This design was run with modified .lib files in place of the original ASAP7 PDK's. Gate delays, capacitances and power were changed (see the excerpt below), so these are not the results of the original ASAP7. The PDK's .lef, .gds and wire RC files are unchanged.

`config.mk`:
```
export PLATFORM = asap7
export DESIGN_NAME = odd_sum_squarer
export DESIGN_NICKNAME = d
export VERILOG_FILES = /design/src/rtl/sq_pkg.sv /design/src/rtl/odd_sum_step.sv /design/src/rtl/odd_sum_squarer.sv
export SDC_FILE = /design/constraint.sdc
export NUM_CORES = 1
export LEC_CHECK = 0
export BC_NLDM_LIB_FILES = /design/modified/asap7sc7p5t_AO_RVT_FF_nldm_211120.lib /design/modified/asap7sc7p5t_INVBUF_RVT_FF_nldm_220122.lib /design/modified/asap7sc7p5t_OA_RVT_FF_nldm_211120.lib /design/modified/asap7sc7p5t_SIMPLE_RVT_FF_nldm_211120.lib /design/modified/asap7sc7p5t_SEQ_RVT_FF_nldm_220123.lib
export BUFFER_PORTS_ARGS = -buffer_cell BUFx2_ASAP7_75t_R
export CORE_MARGIN = 1.2
export CORE_UTILIZATION = 45
export CORNER = BC
export DETAILED_ROUTE_END_ITERATION = 16
export GPL_ROUTABILITY_DRIVEN = 0
export PLACE_DENSITY = 0.68
export SETUP_SLACK_MARGIN = 10.0
export SLEW_MARGIN = 15
export SYNTH_ARGS = -nofsm -noshare
export SYNTH_HDL_FRONTEND = slang
export SYNTH_HIERARCHICAL = 1
export SYNTH_MINIMUM_KEEP_SIZE = 0
export SYNTH_SLANG_ARGS = --single-unit
```
`constraint.sdc`:
```
# times in ps, capacitances in fF
create_clock -name clk -period 177 [get_ports clk]
set_input_delay 35.4 -clock clk [delete_from_list [all_inputs] [get_ports clk]]
set_output_delay 35.4 -clock clk [all_outputs]
set_load 1 [all_outputs]
```
`src/rtl/sq_pkg.sv`:
```
// rtl/sq_pkg.sv - shared widths and state encoding for the odd-sum squarer
// Purpose: default operand/result widths and the FSM state type used by
//          odd_sum_squarer.
// Ports:   none (package)
package sq_pkg;

  localparam int N_W_DEF  = 4;
  localparam int SQ_W_DEF = 9;

  typedef enum logic [1:0] {
    IDLE  = 2'b00,
    ACCUM = 2'b01,
    DONE  = 2'b10
  } state_t;

endpackage

```
`src/rtl/odd_sum_step.sv`:
```
// rtl/odd_sum_step.sv - one accumulation step: add odd term, advance to next odd
// Purpose: combinational next-value unit for the odd-sum accumulator.
// Ports:   sq_i  running sum
//          k_i   current odd term
//          sq_o  sq_i + k_i
//          k_o   k_i + 2 (next odd number)
module odd_sum_step #(
  parameter int SQ_W = 9
) (
  input  logic [SQ_W-1:0] sq_i,
  input  logic [SQ_W-1:0] k_i,
  output logic [SQ_W-1:0] sq_o,
  output logic [SQ_W-1:0] k_o
);

  assign sq_o = sq_i + k_i;
  assign k_o  = k_i + SQ_W'(2);

endmodule

```
`src/rtl/odd_sum_squarer.sv`:
```
// rtl/odd_sum_squarer.sv - squares n by summing the first n odd numbers
// Purpose: go/busy/done handshake; one odd term accumulated per clock.
//          sq ends at n*n, count at n.
// Ports:   clk    rising-edge clock
//          reset  asynchronous active-high reset
//          go     start request, sampled only in IDLE
//          in     operand n, captured on the accepting edge
//          busy   high in ACCUM and DONE
//          done   one-cycle completion pulse
//          sq     accumulated result (held until the next accepted go)
//          count  odd terms accumulated so far
module odd_sum_squarer
  import sq_pkg::*;
#(
  parameter int N_W  = N_W_DEF,
  parameter int SQ_W = SQ_W_DEF
) (
  input  logic            clk,
  input  logic            reset,
  input  logic            go,
  input  logic [N_W-1:0]  in,
  output logic            busy,
  output logic            done,
  output logic [SQ_W-1:0] sq,
  output logic [N_W-1:0]  count
);

  // The largest square and the largest odd term must both fit in SQ_W.
  if (SQ_W < 2 * N_W) begin : g_width_check
    $error("odd_sum_squarer: SQ_W must be at least 2*N_W");
  end

  state_t          state_q;
  logic [N_W-1:0]  n_q;
  logic [SQ_W-1:0] k_q;
  logic [SQ_W-1:0] sq_q;
  logic [N_W-1:0]  count_q;
  logic            busy_q;
  logic            done_q;

  logic [SQ_W-1:0] sq_d;
  logic [SQ_W-1:0] k_d;
  logic [N_W-1:0]  count_d;

  odd_sum_step #(
    .SQ_W (SQ_W)
  ) u_step (
    .sq_i (sq_q),
    .k_i  (k_q),
    .sq_o (sq_d),
    .k_o  (k_d)
  );

  assign count_d = count_q + N_W'(1);

  always_ff @(posedge clk or posedge reset) begin
    if (reset) begin
      state_q <= IDLE;
      n_q     <= '0;
      k_q     <= SQ_W'(1);
      sq_q    <= '0;
      count_q <= '0;
      busy_q  <= 1'b0;
      done_q  <= 1'b0;
    end else begin
      case (state_q)
        IDLE: begin
          if (go) begin
            n_q     <= in;
            sq_q    <= '0;
            count_q <= '0;
            k_q     <= SQ_W'(1);
            busy_q  <= 1'b1;
            // A zero operand has no terms to add: go straight to DONE.
            if (in != '0) begin
              state_q <= ACCUM;
              done_q  <= 1'b0;
            end else begin
              state_q <= DONE;
              done_q  <= 1'b1;
            end
          end
        end

        ACCUM: begin
          sq_q    <= sq_d;
          k_q     <= k_d;
          count_q <= count_d;
          if (count_d == n_q) begin
            state_q <= DONE;
            done_q  <= 1'b1;
          end
        end

        DONE: begin
          state_q <= IDLE;
          busy_q  <= 1'b0;
          done_q  <= 1'b0;
        end

        default: begin
          state_q <= IDLE;
          busy_q  <= 1'b0;
          done_q  <= 1'b0;
        end
      endcase
    end
  end

  assign busy  = busy_q;
  assign done  = done_q;
  assign sq    = sq_q;
  assign count = count_q;

endmodule

```
`asap7_excerpts/config.mk`:
```
# Excerpt of asap7/config.mk
# A value set with ?= is a default, which the design's own settings replace.
export DONT_USE_CELLS          = *x1p*_ASAP7* *xp*_ASAP7*
export DONT_USE_CELLS          += SDF* ICG*
export IO_PLACER_H             ?= M4
export IO_PLACER_V             ?= M5
export PLACE_DENSITY ?= 0.60
export MIN_ROUTING_LAYER       ?= M2
export MIN_CLK_ROUTING_LAYER   ?= M4
export MAX_ROUTING_LAYER       ?= M7
```
`asap7_excerpts/tech.lef`:
```
# Excerpt of asap7/lef/asap7_tech_1x_201209.lef
LAYER M2
  TYPE ROUTING ;
  DIRECTION HORIZONTAL ;
  WIDTH 0.018 ;
  PITCH 0.045 0.036 ;
END M2
LAYER M3
  TYPE ROUTING ;
  DIRECTION VERTICAL ;
  PITCH 0.036 ;
  WIDTH 0.018 ;
END M3
LAYER M4
  TYPE ROUTING ;
  DIRECTION HORIZONTAL ;
  PITCH 0.048 ;
  WIDTH 0.024 ;
END M4
LAYER M5
  TYPE ROUTING ;
  DIRECTION VERTICAL ;
  PITCH 0.048 ;
  WIDTH 0.024 ;
END M5
LAYER M6
  TYPE ROUTING ;
  DIRECTION HORIZONTAL ;
  PITCH 0.064 ;
  WIDTH 0.032 ;
END M6
LAYER M7
  TYPE ROUTING ;
  DIRECTION VERTICAL ;
  PITCH 0.064 ;
  WIDTH 0.032 ;
  TYPE ROUTING ;
  DIRECTION VERTICAL ;
END M7
# Excerpt of asap7/lef/asap7sc7p5t_28_R_1x_220121a.lef
SITE asap7sc7p5t
  CLASS CORE ;
  SIZE 0.054 BY 0.270 ;
END asap7sc7p5t
```
`asap7_excerpts/setRC.tcl`:
```
# Excerpt of asap7/setRC.tcl
# Resistance in kohm and capacitance in fF, per um of wire. Final timing uses extracted values instead.
set_layer_rc -layer M2 -resistance 4.62311E-02 -capacitance 1.84542E-01
set_layer_rc -layer M3 -resistance 3.63251E-02 -capacitance 1.53955E-01
set_layer_rc -layer M4 -resistance 2.03083E-02 -capacitance 1.89434E-01
set_layer_rc -layer M5 -resistance 1.93005E-02 -capacitance 1.71593E-01
set_layer_rc -layer M6 -resistance 1.18619E-02 -capacitance 1.76146E-01
set_layer_rc -layer M7 -resistance 1.25311E-02 -capacitance 1.47030E-01
set_wire_rc -signal -resistance 3.23151E-02 -capacitance 1.73323E-01
set_wire_rc -clock -resistance 5.13971E-02 -capacitance 1.44549E-01
```
`asap7_excerpts/modified/cells.lib`:
```
/* Modified .lib (not the original ASAP7 values) */
/* An excerpt, not the whole library; the values are the modified ones that the flow read. Cells:
   for some kinds of gate, the type with the most total area after synthesis of the first run. It
   also covers part of the worst setup path after synthesis of the first run. Delay tables are given
   for some arcs of that path, cut to the rows and columns near its slews and loads. Where several
   tables fit an arc's edges, the slowest sets its delay; tables that set no delay on this path are
   left out. The other tables are samples, cut to their first index points. All files have the units
   and conditions of the first. Other cells, attributes and tables are omitted. */
/* /design/modified/asap7sc7p5t_AO_RVT_FF_nldm_211120.lib (modified) */
library (asap7sc7p5t_AO_RVT_FF_nldm_211120) {
  delay_model : table_lookup;
  capacitive_load_unit (1,ff);
  leakage_power_unit : "1pW";
  time_unit : "1ps";
  voltage_unit : "1V";
  nom_voltage : 0.77;
  lu_table_template (delay_template_7x7_x1) {
    variable_1 : input_net_transition;
    variable_2 : total_output_net_capacitance;
  }
  power_lut_template (power_template_7x7_x1) {
    variable_1 : input_transition_time;
    variable_2 : total_output_net_capacitance;
  }
  cell (AO221x1_ASAP7_75t_R) {
    area : 0.1458;
    pin (Y) {
      direction : output;
      function : "(A1 * A2) + (B1 * B2) + (C)";
      max_capacitance : 46.08;
      timing () {
        related_pin : "B2";
        timing_sense : positive_unate;
        timing_type : combinational;
        when : "(A1 * !A2 * B1 * !C)";
        cell_fall (delay_template_7x7_x1) {
          index_1 ("5, 10");
          index_2 ("0.72, 1.44");
          values ( \
            "17.2415, 19.5037", \
            "18.3063, 20.5712" \
          );
        }
      }
    }
    pin (A1) {
      direction : input;
      capacitance : 0.555862;
    }
    pin (A2) {
      direction : input;
      capacitance : 0.519625;
    }
    pin (B1) {
      direction : input;
      capacitance : 0.604661;
    }
    pin (B2) {
      direction : input;
      capacitance : 0.569841;
    }
    pin (C) {
      direction : input;
      capacitance : 0.566477;
    }
  }
  cell (AO32x1_ASAP7_75t_R) {
    area : 0.11664;
    leakage_power () {
      value : 116.711;
    }
    pin (Y) {
      direction : output;
      function : "(A1 * A2 * A3) + (B1 * B2)";
      max_capacitance : 46.08;
      internal_power () {
        related_pin : "B2";
        when : "(!A1 * !A2 * !A3 * B1)";
        rise_power (power_template_7x7_x1) {
          index_1 ("5, 10");
          index_2 ("0.72, 1.44, 2.88");
          values ( \
            "0.0910889, 0.0944027, 0.0981631", \
            "0.0884968, 0.0915789, 0.0953106" \
          );
        }
      }
    }
    pin (A1) {
      direction : input;
      capacitance : 0.589289;
    }
    pin (A2) {
      direction : input;
      capacitance : 0.497921;
    }
    pin (A3) {
      direction : input;
      capacitance : 0.548495;
    }
    pin (B1) {
      direction : input;
      capacitance : 0.515064;
    }
    pin (B2) {
      direction : input;
      capacitance : 0.469674;
    }
  }
}
/* /design/modified/asap7sc7p5t_INVBUF_RVT_FF_nldm_220122.lib (modified) */
library (asap7sc7p5t_INVBUF_RVT_FF_nldm_211120) {
  lu_table_template (delay_template_7x7_x1) {
    variable_1 : input_net_transition;
    variable_2 : total_output_net_capacitance;
  }
  cell (BUFx2_ASAP7_75t_R) {
    area : 0.0729;
    leakage_power () {
      value : 156.561;
    }
    pin (Y) {
      direction : output;
      function : "A";
      max_capacitance : 92.16;
      timing () {
        related_pin : "A";
        timing_sense : positive_unate;
        timing_type : combinational;
        cell_rise (delay_template_7x7_x1) {
          index_1 ("5, 10");
          index_2 ("1.44, 2.88");
          values ( \
            "9.11143, 10.7535", \
            "10.2062, 11.8441" \
          );
        }
      }
    }
    pin (A) {
      direction : input;
      capacitance : 0.628976;
    }
  }
  cell (INVx1_ASAP7_75t_R) {
    area : 0.04374;
    leakage_power () {
      value : 29.6807;
    }
    pin (Y) {
      direction : output;
      function : "!A";
      max_capacitance : 46.08;
      timing () {
        related_pin : "A";
        timing_sense : negative_unate;
        timing_type : combinational;
        cell_fall (delay_template_7x7_x1) {
          index_1 ("10, 20, 40, 80");
          index_2 ("1.44, 2.88, 5.76, 11.52");
          values ( \
            "5.3176, 7.6177, 12.043, 20.9413", \
            "6.80733, 9.62046, 14.237, 23.0717", \
            "8.72119, 12.5252, 18.2574, 27.4076", \
            "11.0717, 16.0941, 23.87, 35.5335" \
          );
        }
      }
    }
    pin (A) {
      direction : input;
      capacitance : 0.752088;
    }
  }
}
/* /design/modified/asap7sc7p5t_OA_RVT_FF_nldm_211120.lib (modified) */
library (asap7sc7p5t_OA_RVT_FF_nldm_211120) {
  lu_table_template (delay_template_7x7_x1) {
    variable_1 : input_net_transition;
    variable_2 : total_output_net_capacitance;
  }
  cell (OA21x2_ASAP7_75t_R) {
    area : 0.10206;
    leakage_power () {
      value : 139.704;
    }
    pin (Y) {
      direction : output;
      function : "(A1 * B) + (A2 * B)";
      max_capacitance : 92.16;
    }
    pin (A1) {
      direction : input;
      capacitance : 0.853333;
    }
    pin (A2) {
      direction : input;
      capacitance : 0.894916;
    }
    pin (B) {
      direction : input;
      capacitance : 0.878123;
    }
  }
  cell (OA22x2_ASAP7_75t_R) {
    area : 0.1458;
    pin (Y) {
      direction : output;
      function : "(A1 * B1) + (A1 * B2) + (A2 * B1) + (A2 * B2)";
      max_capacitance : 92.16;
      timing () {
        related_pin : "A1";
        timing_sense : positive_unate;
        timing_type : combinational;
        when : "(!A2 * B1 * !B2)";
        cell_fall (delay_template_7x7_x1) {
          index_1 ("5, 10, 20");
          index_2 ("1.44, 2.88");
          values ( \
            "15.5319, 17.8326", \
            "16.4626, 18.7591", \
            "18.4163, 20.7097" \
          );
        }
      }
    }
    pin (A1) {
      direction : input;
      capacitance : 0.842923;
    }
    pin (A2) {
      direction : input;
      capacitance : 0.896436;
    }
    pin (B1) {
      direction : input;
      capacitance : 0.77722;
    }
    pin (B2) {
      direction : input;
      capacitance : 0.853124;
    }
  }
}
/* /design/modified/asap7sc7p5t_SIMPLE_RVT_FF_nldm_211120.lib (modified) */
library (asap7sc7p5t_SIMPLE_RVT_FF_nldm_250407) {
  lu_table_template (delay_template_7x7) {
    variable_1 : input_net_transition;
    variable_2 : total_output_net_capacitance;
  }
  power_lut_template (power_template_7x7) {
    variable_1 : input_transition_time;
    variable_2 : total_output_net_capacitance;
  }
  cell (AND2x2_ASAP7_75t_R) {
    area : 0.08748;
    pin (Y) {
      direction : output;
      function : "(A * B)";
      max_capacitance : 92.16;
      timing () {
        related_pin : "B";
        timing_sense : positive_unate;
        timing_type : combinational;
        cell_fall (delay_template_7x7) {
          index_1 ("10, 20");
          index_2 ("1.44, 2.88, 5.76");
          values ( \
            "15.4158, 17.6368, 21.4224", \
            "18.5819, 20.7877, 24.59" \
          );
        }
      }
    }
    pin (A) {
      direction : input;
      capacitance : 0.593803;
    }
    pin (B) {
      direction : input;
      capacitance : 0.605862;
    }
  }
  cell (AND3x1_ASAP7_75t_R) {
    area : 0.08748;
    cell_leakage_power : 127.675;
    leakage_power () {
      value : 127.675;
    }
    pin (Y) {
      direction : output;
      function : "(A * B * C)";
      max_capacitance : 46.08;
    }
    pin (A) {
      direction : input;
      capacitance : 0.685988;
    }
    pin (B) {
      direction : input;
      capacitance : 0.643069;
    }
    pin (C) {
      direction : input;
      capacitance : 0.677688;
    }
  }
  cell (FAx1_ASAP7_75t_R) {
    area : 0.20412;
    pin (CON) {
      direction : output;
      function : "(!A * !B) + (!A * !CI) + (!B * !CI)";
      max_capacitance : 46.08;
      timing () {
        related_pin : "CI";
        timing_sense : negative_unate;
        timing_type : combinational;
        when : "(!A * B)";
        cell_rise (delay_template_7x7) {
          index_1 ("5, 10, 20, 40");
          index_2 ("0.72, 1.44, 2.88, 5.76");
          values ( \
            "11.8578, 15.2742, 21.9368, 35.0798", \
            "13.1122, 16.5506, 23.2611, 36.446", \
            "15.8241, 19.2471, 25.9646, 39.1976", \
            "20.2731, 24.4355, 31.5525, 44.7916" \
          );
        }
      }
    }
    pin (SN) {
      direction : output;
      function : "(A * B * !CI) + (A * !B * CI) + (!A * B * CI) + (!A * !B * !CI)";
      max_capacitance : 46.08;
    }
    pin (A) {
      direction : input;
      capacitance : 2.12501;
    }
    pin (B) {
      direction : input;
      capacitance : 2.33166;
    }
    pin (CI) {
      direction : input;
      capacitance : 1.71734;
    }
  }
  cell (MAJx2_ASAP7_75t_R) {
    area : 0.13122;
    cell_leakage_power : 180.041;
    leakage_power () {
      value : 180.041;
    }
    pin (Y) {
      direction : output;
      function : "(A * B) + (A * C) + (B * C)";
      max_capacitance : 92.16;
    }
    pin (A) {
      direction : input;
      capacitance : 0.686493;
    }
    pin (B) {
      direction : input;
      capacitance : 1.30073;
    }
    pin (C) {
      direction : input;
      capacitance : 1.12014;
    }
  }
  cell (NAND2x1_ASAP7_75t_R) {
    area : 0.08748;
    cell_leakage_power : 101.502;
    leakage_power () {
      value : 101.502;
    }
    pin (Y) {
      direction : output;
      function : "(!A) + (!B)";
      max_capacitance : 46.08;
      timing () {
        related_pin : "A";
        timing_sense : negative_unate;
        timing_type : combinational;
        cell_rise (delay_template_7x7) {
          index_1 ("5, 10");
          index_2 ("0.72, 1.44, 2.88");
          values ( \
            "6.7468, 8.48876, 11.8749", \
            "8.17276, 9.92513, 13.3343" \
          );
        }
      }
    }
    pin (A) {
      direction : input;
      capacitance : 1.26241;
    }
    pin (B) {
      direction : input;
      capacitance : 1.26424;
    }
  }
  cell (NOR2x1_ASAP7_75t_R) {
    area : 0.08748;
    cell_leakage_power : 85.3236;
    leakage_power () {
      value : 85.3236;
    }
    pin (Y) {
      direction : output;
      function : "(!A * !B)";
      max_capacitance : 46.08;
      timing () {
        related_pin : "A";
        timing_sense : negative_unate;
        timing_type : combinational;
        cell_rise (delay_template_7x7) {
          index_1 ("5, 10");
          index_2 ("0.72, 1.44, 2.88");
          values ( \
            "4.1873, 5.35312, 7.6333", \
            "4.93943, 6.14246, 8.43404" \
          );
        }
      }
    }
    pin (A) {
      direction : input;
      capacitance : 1.06765;
    }
    pin (B) {
      direction : input;
      capacitance : 1.08211;
    }
  }
  cell (OR2x2_ASAP7_75t_R) {
    area : 0.08748;
    cell_leakage_power : 129.227;
    leakage_power () {
      value : 129.227;
    }
    pin (Y) {
      direction : output;
      function : "(A) + (B)";
      max_capacitance : 92.16;
      timing () {
        related_pin : "A";
        timing_sense : positive_unate;
        timing_type : combinational;
        cell_rise (delay_template_7x7) {
          index_1 ("5, 10, 20");
          index_2 ("1.44, 2.88");
          values ( \
            "12.4268, 14.4759", \
            "13.7846, 15.8284", \
            "16.3437, 18.3875" \
          );
        }
      }
    }
    pin (A) {
      direction : input;
      capacitance : 0.533931;
    }
    pin (B) {
      direction : input;
      capacitance : 0.531999;
    }
  }
  cell (TIEHIx1_ASAP7_75t_R) {
    area : 0.04374;
    cell_leakage_power : 1.6605;
    leakage_power () {
      value : 1.6605;
    }
    pin (H) {
      direction : output;
      function : "1";
    }
  }
  cell (XNOR2x1_ASAP7_75t_R) {
    area : 0.17496;
    pin (Y) {
      direction : output;
      function : "(A * B) + (!A * !B)";
      max_capacitance : 46.08;
      timing () {
        related_pin : "A";
        timing_sense : non_unate;
        timing_type : combinational;
        cell_rise (delay_template_7x7) {
          index_1 ("10, 20");
          index_2 ("0.72, 1.44, 2.88");
          values ( \
            "6.46672, 7.86607, 10.6045", \
            "8.24947, 9.98424, 12.9104" \
          );
        }
      }
    }
    pin (A) {
      direction : input;
      capacitance : 1.71484;
    }
    pin (B) {
      direction : input;
      capacitance : 1.73322;
    }
  }
  cell (XOR2x2_ASAP7_75t_R) {
    area : 0.16038;
    cell_leakage_power : 231.848;
    leakage_power () {
      value : 231.848;
    }
    pin (Y) {
      direction : output;
      function : "(A * !B) + (!A * B)";
      max_capacitance : 92.16;
      internal_power () {
        related_pin : "B";
        rise_power (power_template_7x7) {
          index_1 ("5, 10, 20");
          index_2 ("1.44, 2.88, 5.76");
          values ( \
            "1.27332, 1.28662, 1.30856", \
            "1.26126, 1.27725, 1.29461", \
            "1.25443, 1.26943, 1.28888" \
          );
        }
      }
    }
    pin (A) {
      direction : input;
      capacitance : 1.01574;
    }
    pin (B) {
      direction : input;
      capacitance : 1.10337;
    }
  }
}
/* /design/modified/asap7sc7p5t_SEQ_RVT_FF_nldm_220123.lib (modified) */
library (asap7sc7p5t_SEQ_RVT_FF_nldm_220123) {
  lu_table_template (delay_template_7x7) {
    variable_1 : input_net_transition;
    variable_2 : total_output_net_capacitance;
  }
  power_lut_template (passive_power_template_7x1) {
    variable_1 : input_transition_time;
  }
  cell (DFFASRHQNx1_ASAP7_75t_R) {
    area : 0.37908;
    leakage_power () {
      value : 219.272;
    }
    pin (QN) {
      direction : output;
      function : "IQN";
      max_capacitance : 46.08;
      timing () {
        related_pin : "CLK";
        timing_sense : non_unate;
        timing_type : rising_edge;
        cell_rise (delay_template_7x7) {
          index_1 ("5, 10, 20");
          index_2 ("1.44, 2.88, 5.76");
          values ( \
            "35.6187, 40.7488, 49.2654", \
            "36.9609, 42.0934, 50.6083", \
            "39.3441, 44.4762, 52.9937" \
          );
        }
      }
    }
    pin (CLK) {
      direction : input;
      capacitance : 0.573593;
      internal_power () {
        when : "(!D * !RESETN * !SETN * !QN)";
        rise_power (passive_power_template_7x1) {
          index_1 ("5, 10, 20");
          values ( \
            "0.237495, 0.234059, 0.23073" \
          );
        }
      }
    }
    pin (D) {
      direction : input;
      capacitance : 0.710709;
    }
    pin (RESETN) {
      direction : input;
      capacitance : 0.915316;
    }
    pin (SETN) {
      direction : input;
      capacitance : 1.32748;
    }
    ff (IQN,IQNN) {
      clear : "!SETN";
      clocked_on : "CLK";
      next_state : "!D";
      preset : "!RESETN";
    }
  }
}
```
# results with the modified .lib
# The excerpt's cells in the synthesized netlist of the first run
# synth_cells_by_type
cell_type	count	total_area_um2
DFFASRHQNx1	29	10.993
XOR2x2	14	2.245
AO32x1	18	2.100
INVx1	32	1.400
AND3x1	8	0.700
BUFx2	8	0.583
MAJx2	4	0.525
OA21x2	5	0.510
NAND2x1	5	0.437
OR2x2	5	0.437
FAx1	2	0.408
AND2x2	4	0.350
XNOR2x1	2	0.350
AO221x1	2	0.292
OA22x2	1	0.146
NOR2x1	1	0.087
TIEHIx1	1	0.044
types not in the excerpt (15)	39	4.389
all cells	180	25.996

# Worst setup path after synthesis of the first run, arc by arc
# No wires, ideal clock.
# synth_launch
kind	register -> register
launch_clk_at_ps	0.0
# synth_arcs
cell_type	pins	edges	input_transition_ps	fanout	load_fF	arc_delay_ps
DFFASRHQNx1	CLK->QN	rise->rise	0.0	2	2.05	36.4
INVx1	A->Y	rise->fall	19.6	3	2.33	8.5
AND2x2	B->Y	fall->fall	10.6	1	1.72	16.0
FAx1	CI->CON	fall->rise	7.9	1	0.75	12.7
INVx1	A->Y	rise->fall	24.1	2	3.02	10.5
FAx1	CI->CON	fall->rise	13.3	2	1.69	18.6
INVx1	A->Y	rise->fall	32.1	2	1.49	8.1
OA22x2	A1->Y	fall->fall	9.9	2	1.06	15.8
AO221x1	B2->Y	fall->fall	6.9	1	0.59	17.2
OA211x2	B->Y	fall->fall	7.2	1	1.71	23.6
XNOR2x1	A->Y	fall->rise	10.5	1	0.55	6.2
AO32x1	A3->Y	rise->rise	7.5	1	0.71	15.3
# synth_capture
arrival_ps	189.1
required_ps	163.9
setup_slack_ps	-25.1

# results with the modified .lib
==> out/qor.yml, run 1 <==
ir_drop_mv: 9.98
power_leakage_uw: 0.0252
overflow: 0
finalSetupTns_ps: -64.8
crit_family: "compound AO/OA/AOI/OAI gates"
syn_inst: 180
synth_fa_ha_area_share_pct: 3.59
crit_top_cell: "INVx1"
synth.top_cell.area_share_pct: 42.3
firstDrtPassIters: 4
reg2reg_to: "sq[7]"
ios: 22
synthSimpleGateAreaFrac_pct: 12.5
layout_commonest_cell: "INVx1"
cpPeakStageDelay_ps: 39
layout_setup_ws_ps: -25.2
drive_above_1_share_pct: 38.9
insertion_delay_ps: 27
fmax_mhz: 4950
p_per_area_nw_per_um2: 53500
routed-via-count: 1817
finalSetupViolCount: 6
yosysTopAreaCell: "DFFASRHQNx1"
clkTransAtPathRegs_ps: 17
drt-m2-wl_um: 167
die_h_um: 10
rsz0062_at_grt: "yes"
htree_levels: 2
final_area_um2: 32.2
core-area_um2: 54.7
routed_wl_um: 444
drv_cap: 0
numCtsBuffers: 5
initial_utilization_pct: 47.5
grt_max_degree: 21
dieWidth_um: 10
r2r_setup_slack_ps: -25
wl_m3_um: 227
synth-xor-area-share_pct: 14.9
ctsRootBufferMaster: "BUFx2"
dp_cells: 288
ys_top_cells_by_area: "DFFASRHQNx1, XOR2x2, AO32x1"
cts_tree: "done"
synth.avg_cell_area_um2: 0.144
critPathCaptureType: "register"
violations: "setup timing"
stdcell_count: 301
grt_pass1_wl_um: 759
cp_num_buf_inv: 3
path_max_fanout: 2
hold_buffers: 0
cp.required_ps: 192
yosysUniqueCellTypes: 32
rr_startpoint: "k_q[0]"
num_antenna_cells: 0
path_class: "reg -> reg"
fin_nets: 255
drv_slew: 0
fin_worst_skew_ps: 2.69
place_area_um2: 30.9
finalCriticalPeriod_ps: 202
post-route-drc-count: 0
ys_ff_latch: 29
areaGrowthSynthToFinish_pct: 23.7
maxSlewHeadroom_pct: 81.1
tightest_slew_ps: 60.5
die_area_um2: 100
setup.worst_path.start_class: "register"
rows: 27
m4_length_um: 38
synth_compound_gate_area_share_pct: 18.5
cts_buffer_depth: 2
hold_viol: 0
synth_comb_area_leader: "compound AO/OA/AOI/OAI gates"
clock_sinks: 29
status: "complete, but fails checks"
grt_usage_pct: 5.84
ys_seq_area_share_pct: 42.3
synth_warnings: 33
io_buffers: 21
detail-route-antenna-nets: 0
final_util_pct: 58.8
routedWlPerCell_um: 1.48
r2r_cells: 11
viasPerCell: 6.04
min-delay-path-class: "in -> async"
worstPathCellList: "INVx1, AND2x2, FAx1, INVx1, FAx1, INVx1, OA22x2, AO221x1, OA211x2, XNOR2x1, AO32x1"
period_share_pct: 114
synth_area_um2: 26.0
grt_pass1_vias: 1765
worstPathArrival_ps: 217
dpl.hpwl_um: 328
slowest_stage: "DFFASRHQNx1"
drtIter0Drc: 59
layout_common_cells: "INVx1, DFFASRHQNx1, TIEHIx1, BUFx2"
timing repair:
action,CTS,global route
endpoints found under the setup margin,7,7
resized for setup,0,1
pin swaps,4,2
setup buffers,3,2
power breakdown:
group	total [uW]	switching (uW)	leakage [uW]	internal, uW
Clock	187	97.2	0.00112	89.8
Sequential	365	76.1	0.00384	289
Combinational	1170	551	0.0202	617
flip-flops by register name, summed over array words and instances (netlist names):
register  cells
n_q           4
busy          1
k_q           9
sq            9
state_q       1
done          1
count         4
worst max path at each step:
stage	from	to	cells past startpoint
floorplan	k_q[0]	sq[7]	11
global placement	k_q[0]	sq[7]	11
detailed placement	k_q[0]	sq[7]	11
CTS	k_q[0]	sq[7]	11
global route	k_q[0]	sq[7]	11
finish	k_q[0]	sq[7]	11
cells in the mapped netlist:
master	n
AND2x2	4
AND2x4	2
AND3x1	8
AND4x1	2
AO21x1	13
AO21x2	1
AO221x1	2
AO22x1	1
AO32x1	18
AOI21x1	1
BUFx2	8
DFFASRHQNx1	29
FAx1	2
INVx1	32
INVx2	1
INVx3	1
MAJx2	4
NAND2x1	5
NAND3x1	1
NOR2x1	1
OA211x2	1
OA21x2	5
OA22x2	1
OAI22x1	1
OR2x2	5
OR3x1	4
OR4x1	1
OR4x2	1
TIEHIx1	1
XNOR2x1	2
XNOR2x2	8
XOR2x2	14
metrics by stage:
| step | total power [uW] | hold slack [ps] | setup slack (ps) |
|---|---|---|---|
| 3_5_place_dp | 1520 | 40.3 | -22.5 |
| 2_1_floorplan | 1330 | 33.8 | -24.7 |
| 4_1_cts | 1720 | 17.1 | -25.0 |
| 3_3_place_gp | 1510 | 40.4 | -20.9 |
| 5_1_grt | 1800 | 16.1 | -34.7 |
| 6_report | 1720 | 17.0 | -25.2 |
area by class of cell:
class | instances | area, um2
Multi-Input combinational cell | 108 | 12.8
Timing Repair Buffer | 39 | 3.11
Fill cell | 323 | 22.6
Clock buffer | 8 | 0.831
Inverter | 34 | 1.55
Tap cell | 54 | 1.57
Tie cell | 29 | 1.27
Sequential cell | 29 | 11.0
per-layer routing:
metal | vias up | share of wire [%] | GRT usage (%)
M7 | - | 0 | 0
M5 | 0 | 2.3 | 1.61
M4 | 15 | 8.6 | 2.29
M3 | 92 | 51 | 12.3
M1 | 705 | - | -
M2 | 1005 | 38 | 12.0
M6 | 0 | 0 | 0
logic make-up after synthesis:
logic type	after synthesis
buf+inv	42
fa+ha+maj	6
xor+xnor	24
simple gates	34
other cells	1
compound gates	44
flops	29
No activity file was read; power rests on OpenSTA's default activity.
==> inputs of run 2 (changes only) <==
--- a/config.mk
+++ b/config.mk
@@ -14,7 +14,7 @@
 export GPL_ROUTABILITY_DRIVEN = 0
 export PLACE_DENSITY = 0.68
 export SETUP_SLACK_MARGIN = 10.0
-export SLEW_MARGIN = 15
+export SLEW_MARGIN = 20
 export SYNTH_ARGS = -nofsm -noshare
 export SYNTH_HDL_FRONTEND = slang
 export SYNTH_HIERARCHICAL = 1
==> constraint.sdc (replaced) <==
# times in ps, capacitances in fF
create_clock -name clk -period 177 [get_ports clk]
set_input_delay 35.4 -clock clk [delete_from_list [all_inputs] [get_ports clk]]
set_output_delay 35.4 -clock clk [all_outputs]
set_load 10 [all_outputs]
# results with the modified .lib
==> run 2 against run 1 <==
  * The run still ends with setup timing unresolved
  * Largest power group unchanged
  * Register-to-register slack about the same
  * Worst hold slack got worse by 0.52 ps
  * Fmax decreased by 0.38%
  * Highest routed layer unchanged
  * Final area decreased by 0.82%
  * Combinational power increased by 16%
  * Setup slack got worse by 0.77 ps
  * First-iteration DRC count decreased by 54%
  * Sequential power about the same
  * Clock power decreased by 16%
  * Sequential share of layout area increased by 0.28 points
==> out/qor.yml, run 2 (same netlist as run 1, synthesis figures left out) <==
core-area_um2: 54.7  # unchanged
drv_slew: 0  # unchanged
grt_pass1_vias: 1611  # -8.7%
slowest_stage: "DFFASRHQNx1"
violations: "setup timing"
drt-m2-wl_um: 170  # +1.8%
worstPathCellList: "INVx1, AND2x4, FAx1, INVx1, FAx1, INVx1, OA22x2, AO221x1, OA211x2, XNOR2x1, AO32x1"
power_leakage_uw: 0.0248  # -1.3%
ir_drop_mv: 8.37  # -16%
ios: 22  # unchanged
period_share_pct: 115  # +0.43 points
fin_worst_skew_ps: 2.30  # -0.400 ps
layout_commonest_cell: "INVx1"
grt_usage_pct: 5.62  # -0.22 points
finalSetupViolCount: 2  # -4
cpPeakStageDelay_ps: 40  # about the same
critPathCaptureType: "register"
m4_length_um: 34  # -11%
fin_nets: 254  # -0.39%
crit_family: "compound AO/OA/AOI/OAI gates"
layout_setup_ws_ps: -26.0  # -0.766 ps
wl_m3_um: 220  # -3.1%
layout_common_cells: "INVx1, DFFASRHQNx1, TIEHIx1, BUFx2, AO32x1"
num_antenna_cells: 0  # unchanged
grt_pass1_wl_um: 726  # -4.3%
min-delay-path-class: "in -> async"
post-route-drc-count: 0  # unchanged
overflow: 0  # unchanged
numCtsBuffers: 5  # unchanged
cp.required_ps: 191  # about the same
dieWidth_um: 10  # unchanged
gr-max-usage-layer: "M2"
clkTransAtPathRegs_ps: 16  # about the same
cts_tree: "done"
globalRoutem2Util_pct: 12.4  # +0.39 points
crit_top_cell: "INVx1"
viasPerCell: 6.18  # +2.3%
die_area_um2: 100  # unchanged
status: "complete, but fails checks"
routedWlPerCell_um: 1.49  # +0.78%
drv_cap: 0  # unchanged
insertion_delay_ps: 26  # about the same
clock_sinks: 29  # unchanged
io_buffers: 21  # unchanged
worstPathArrival_ps: 217  # about the same
die_h_um: 10  # unchanged
rsz0062_at_grt: "yes"
areaGrowthSynthToFinish_pct: 22.7
cts_buffer_depth: 2  # unchanged
dpl.hpwl_um: 312  # -4.8%
hold-worst-slack_ps: 16.4  # -0.521 ps
initial_utilization_pct: 47.5  # unchanged
maxSlewHeadroom_pct: 82.3  # +1.3 points
rows: 27  # unchanged
fmax_mhz: 4930  # -0.38%
grt_util_m4_pct: 2.33  # +0.041 points
drive_above_1_share_pct: 38.1  # -0.75 points
setup.worst_path.start_class: "register"
p_per_area_nw_per_um2: 59000  # +10%
path_max_fanout: 2  # unchanged
firstDrtPassIters: 2  # -2
routed-via-count: 1841  # +1.3%
detail-route-antenna-nets: 0  # unchanged
finalCriticalPeriod_ps: 203  # +0.766 ps
hold_viol: 0  # unchanged
tightest_slew_ps: 56.5  # -4.04 ps
htree_levels: 2  # unchanged
cts-resized-gates: 0  # unchanged
routed_wl_um: 443  # -0.23%
ctsRootBufferMaster: "BUFx2"
finalSetupTns_ps: -38.7  # +26.1 ps
cp_num_buf_inv: 3  # unchanged
drtIter0Drc: 27  # -54%
m3_usage_pct: 10.6  # -1.7 points
grt_max_degree: 22  # +4.8%
path_class: "reg -> reg"
-- run 2: power by group --
| part | total, uW | switching [uW] | internal [uW] |
|---|---|---|---|
| sequential | 365 | 76.5 | 289 |
| clock | 158 | 91.3 | 66.5 |
| combinational | 1360 | 746 | 614 |
-- run 2: path summary, 6_finish.rpt --
check	from	end	slack [ps]	depth (start not counted)
setup reg to reg	k_q[0]	sq[7]	-26	11
hold reg to reg	busy	busy	41	2
min in group clk	in[2]	n_q[2]	20	2
hold / removal	reset	sq[1]	16	2
max in group asynchronous	reset	k_q[7]	119	3
setup / recovery	k_q[0]	sq[7]	-26	11
-- run 2: worst reg2reg max path: stages (launching register included) --
cell and delay [ps]:
DFFASRHQNx1 40, INVx1 8, AND2x4 15, FAx1 13, INVx1 9, FAx1 18
INVx1 8, OA22x2 17, AO221x1 18, OA211x2 24, XNOR2x1 6, AO32x1 16
-- run 2: what timing repair did --
item / 4_1_cts / 5_1_grt
hold buffers: 0 / 0
pin swaps: 7 / 5
setup buffers: 3 / 4
endpoints found under the setup margin: 6 / 7
-- run 2: metal layers --
layer,up-vias,part of all wire [%]
M1,702,-
M2,1034,38
M3,87,50
M4,18,7.7
M5,0,4.1
M6,0,0
M7,-,0
-- run 2: layout make-up --
type,count,area (um2)
Fill cell,315,22.8
Tie cell,29,1.27
Tap cell,54,1.57
Inverter,34,1.55
Clock buffer,6,0.598
Sequential cell,29,11.0
Multi-Input combinational cell,108,12.9
Timing Repair Buffer,38,3.02
-- run 2: per-stage QoR --
stage	instance area (um2)	cells	setup slack, ps	utilization [%]	power (uW)
4_1_cts	31.6	294	-27.6	57.7	1880
6_report	31.9	298	-26.0	58.3	1880
2_1_floorplan	27.3	208	-29.2	-	1530
5_1_grt	31.9	298	-35.2	58.3	1950
3_5_place_dp	30.7	285	-23.9	56.1	1690
3_3_place_gp	30.7	285	-21.2	56.1	1690
==> inputs of run 3 (changes only) <==
--- a/config.mk
+++ b/config.mk
@@ -8,11 +8,11 @@
 export BC_NLDM_LIB_FILES = /design/modified/asap7sc7p5t_AO_RVT_FF_nldm_211120.lib /design/modified/asap7sc7p5t_INVBUF_RVT_FF_nldm_220122.lib /design/modified/asap7sc7p5t_OA_RVT_FF_nldm_211120.lib /design/modified/asap7sc7p5t_SIMPLE_RVT_FF_nldm_211120.lib /design/modified/asap7sc7p5t_SEQ_RVT_FF_nldm_220123.lib
 export BUFFER_PORTS_ARGS = -buffer_cell BUFx2_ASAP7_75t_R
 export CORE_MARGIN = 1.2
-export CORE_UTILIZATION = 45
+export CORE_UTILIZATION = 42
 export CORNER = BC
 export DETAILED_ROUTE_END_ITERATION = 16
 export GPL_ROUTABILITY_DRIVEN = 0
-export PLACE_DENSITY = 0.68
+export PLACE_DENSITY = 0.75
 export SETUP_SLACK_MARGIN = 10.0
 export SLEW_MARGIN = 20
 export SYNTH_ARGS = -nofsm -noshare
# results with the modified .lib
==> run 3 against run 2 <==
  * Total power is 3.2% higher
  * First-iteration DRC count is 56% lower
  * Fmax is 0.95% higher
  * Clock-buffer cell count is 2 higher
  * The flow still finishes with violations (setup timing)
  * Routed wire length is 1.8% higher
  * Clock skew is 0.28 ps higher
==> out/qor.yml, run 3 (same netlist as run 1, synthesis figures left out) <==
grt_max_degree: 20  # -9.1%
areaGrowthSynthToFinish_pct: 24.5
period_share_pct: 114  # -1.1 points
power_uw: 1940  # +3.2%
grt_pass1_vias: 1748  # +8.5%
stdcell_count: 303  # +1.7%
m4_length_um: 33  # -2.9%
dp_cells: 292  # +2.5%
worstPathArrival_ps: 215  # about the same
viasPerCell: 6.20  # +0.43%
drv_cap: 0  # unchanged
overflow: 0  # unchanged
p_per_area_nw_per_um2: 60000  # +1.7%
drv_slew: 0  # unchanged
clkTransAtPathRegs_ps: 17  # about the same
rsz0062_at_grt: "yes"
ctsRootBufferMaster: "BUFx2"
finalCriticalPeriod_ps: 201  # -1.92 ps
rows: 28  # +3.7%
power_leakage_uw: 0.0254  # +2.2%
ir_drop_mv: 11.1  # +32%
layout_setup_ws_ps: -24.1  # +1.92 ps
routed_wl_um: 451  # +1.8%
clock_sinks: 29  # unchanged
fmax_mhz: 4970  # +0.95%
routedWlPerCell_um: 1.49  # +0.13%
tightest_slew_ps: 55.5  # -1.02 ps
wl_m3_um: 228  # +3.6%
grt_usage_pct: 5.41  # -0.21 points
fin_worst_skew_ps: 2.58  # +0.281 ps
firstDrtPassIters: 3  # +1
num_antenna_cells: 0  # unchanged
drt-m2-wl_um: 169  # -0.59%
fill_cells: 309  # -1.9%
routed-via-count: 1880  # +2.1%
violations: "setup timing"
path_class: "reg -> reg"
io_buffers: 21  # unchanged
status: "complete, but fails checks"
dieWidth_um: 10.3  # +2.7%
path_max_fanout: 2  # unchanged
die_area_um2: 105  # +5.4%
ios: 22  # unchanged
setup.worst_path.start_class: "register"
htree_levels: 2  # unchanged
layout_common_cells: "INVx1, DFFASRHQNx1, TIEHIx1, BUFx2"
cts_buffer_depth: 2  # unchanged
cp.required_ps: 191  # about the same
die_h_um: 10.3  # +2.7%
finalSetupViolCount: 3  # +1
dpl.hpwl_um: 331  # +6.2%
core-area_um2: 58.8  # +7.4%
cts_tree: "done"
insertion_delay_ps: 26  # about the same
hold_viol: 0  # unchanged
hold_buffers: 0  # unchanged
post-route-drc-count: 0  # unchanged
min-delay-path-class: "in -> async"
detail-route-antenna-nets: 0  # unchanged
drive_above_1_share_pct: 39.3  # +1.2 points
drtIter0Drc: 12  # -56%
numCtsBuffers: 5  # unchanged
fin_nets: 255  # +0.39%
critPathCaptureType: "register"
initial_utilization_pct: 44.2  # -3.3 points
layout_commonest_cell: "INVx1"
grt_pass1_wl_um: 768  # +5.8%
maxSlewHeadroom_pct: 82.7  # +0.32 points
-- run 3: cell types whose count changed in the layout (fill, tap and decap cells not counted), sizes merged --
cell,before,now
BUF,44,47
-- run 3: final cells by class --
class | count | area (um2) | share of cell area [%]
multi-input combinational | 108 | 12.9 | 39.9
tap | 56 | 1.63 | 5.05
sequential | 29 | 11.0 | 34.0
clock buffer | 8 | 0.904 | 2.79
timing repair buffer | 39 | 3.11 | 9.59
inverter | 34 | 1.56 | 4.82
tie | 29 | 1.27 | 3.92
-- run 3: worst paths after layout --
check	startpoint	to	slack (ps)	cells after the start
worst max-delay path	k_q[0]	sq[7]	-24	11
worst min-delay path	reset	count[3]	15	3
worst max register to register	k_q[0]	sq[7]	-24	11
worst min register to register	k_q[0]	k_q[0]	41	2
max in group asynchronous	reset	k_q[0]	134	3
min in group clk	in[1]	n_q[1]	20	2
-- run 3: critical path: stages (launching register included) --
cell,delay (ps)
DFFASRHQNx1,39
INVx1,7
AND2x4,15
FAx1,13
INVx1,9
FAx1,18
INVx1,8
OA22x2,16
AO221x1,17
OA211x2,24
XNOR2x1,7
AO32x1,16
-- run 3: what timing repair did --
action | 4_1_cts | 5_1_grt
gates resized for setup | 0 | 1
setup endpoints to repair | 7 | 7
setup buffers | 2 | 1
pin swaps | 6 | 1
-- run 3: where the power goes --
group | internal [uW] | switching (uW) | leakage (uW)
registers | 289 | 78.9 | 0.00384
clock network | 105 | 95.7 | 0.00129
logic | 625 | 750 | 0.0203
-- run 3: stage by stage --
step           utilization (%)  TNS (ps)  hold slack [ps]  setup slack [ps]  area, um2
3_5_place_dp              53.1     -29.3             40.7             -21.8       31.2
3_3_place_gp              53.1     -26.7             40.4             -20.1       31.2
4_1_cts                   54.9     -36.3             14.6             -24.5       32.3
6_report                  55.1     -35.0             14.8             -24.1       32.4
5_1_grt                   55.1     -60.6             13.4             -31.1       32.4
2_1_floorplan                -     -51.0             33.8             -29.2       27.3
-- run 3: per-layer routing --
layer | share of wire, % | GRT usage (%)
M2 | 37 | 11.2
M3 | 51 | 11.2
M4 | 7.3 | 1.56
M5 | 4.2 | 2.27
M6 | 0 | 0
M7 | 0 | 0
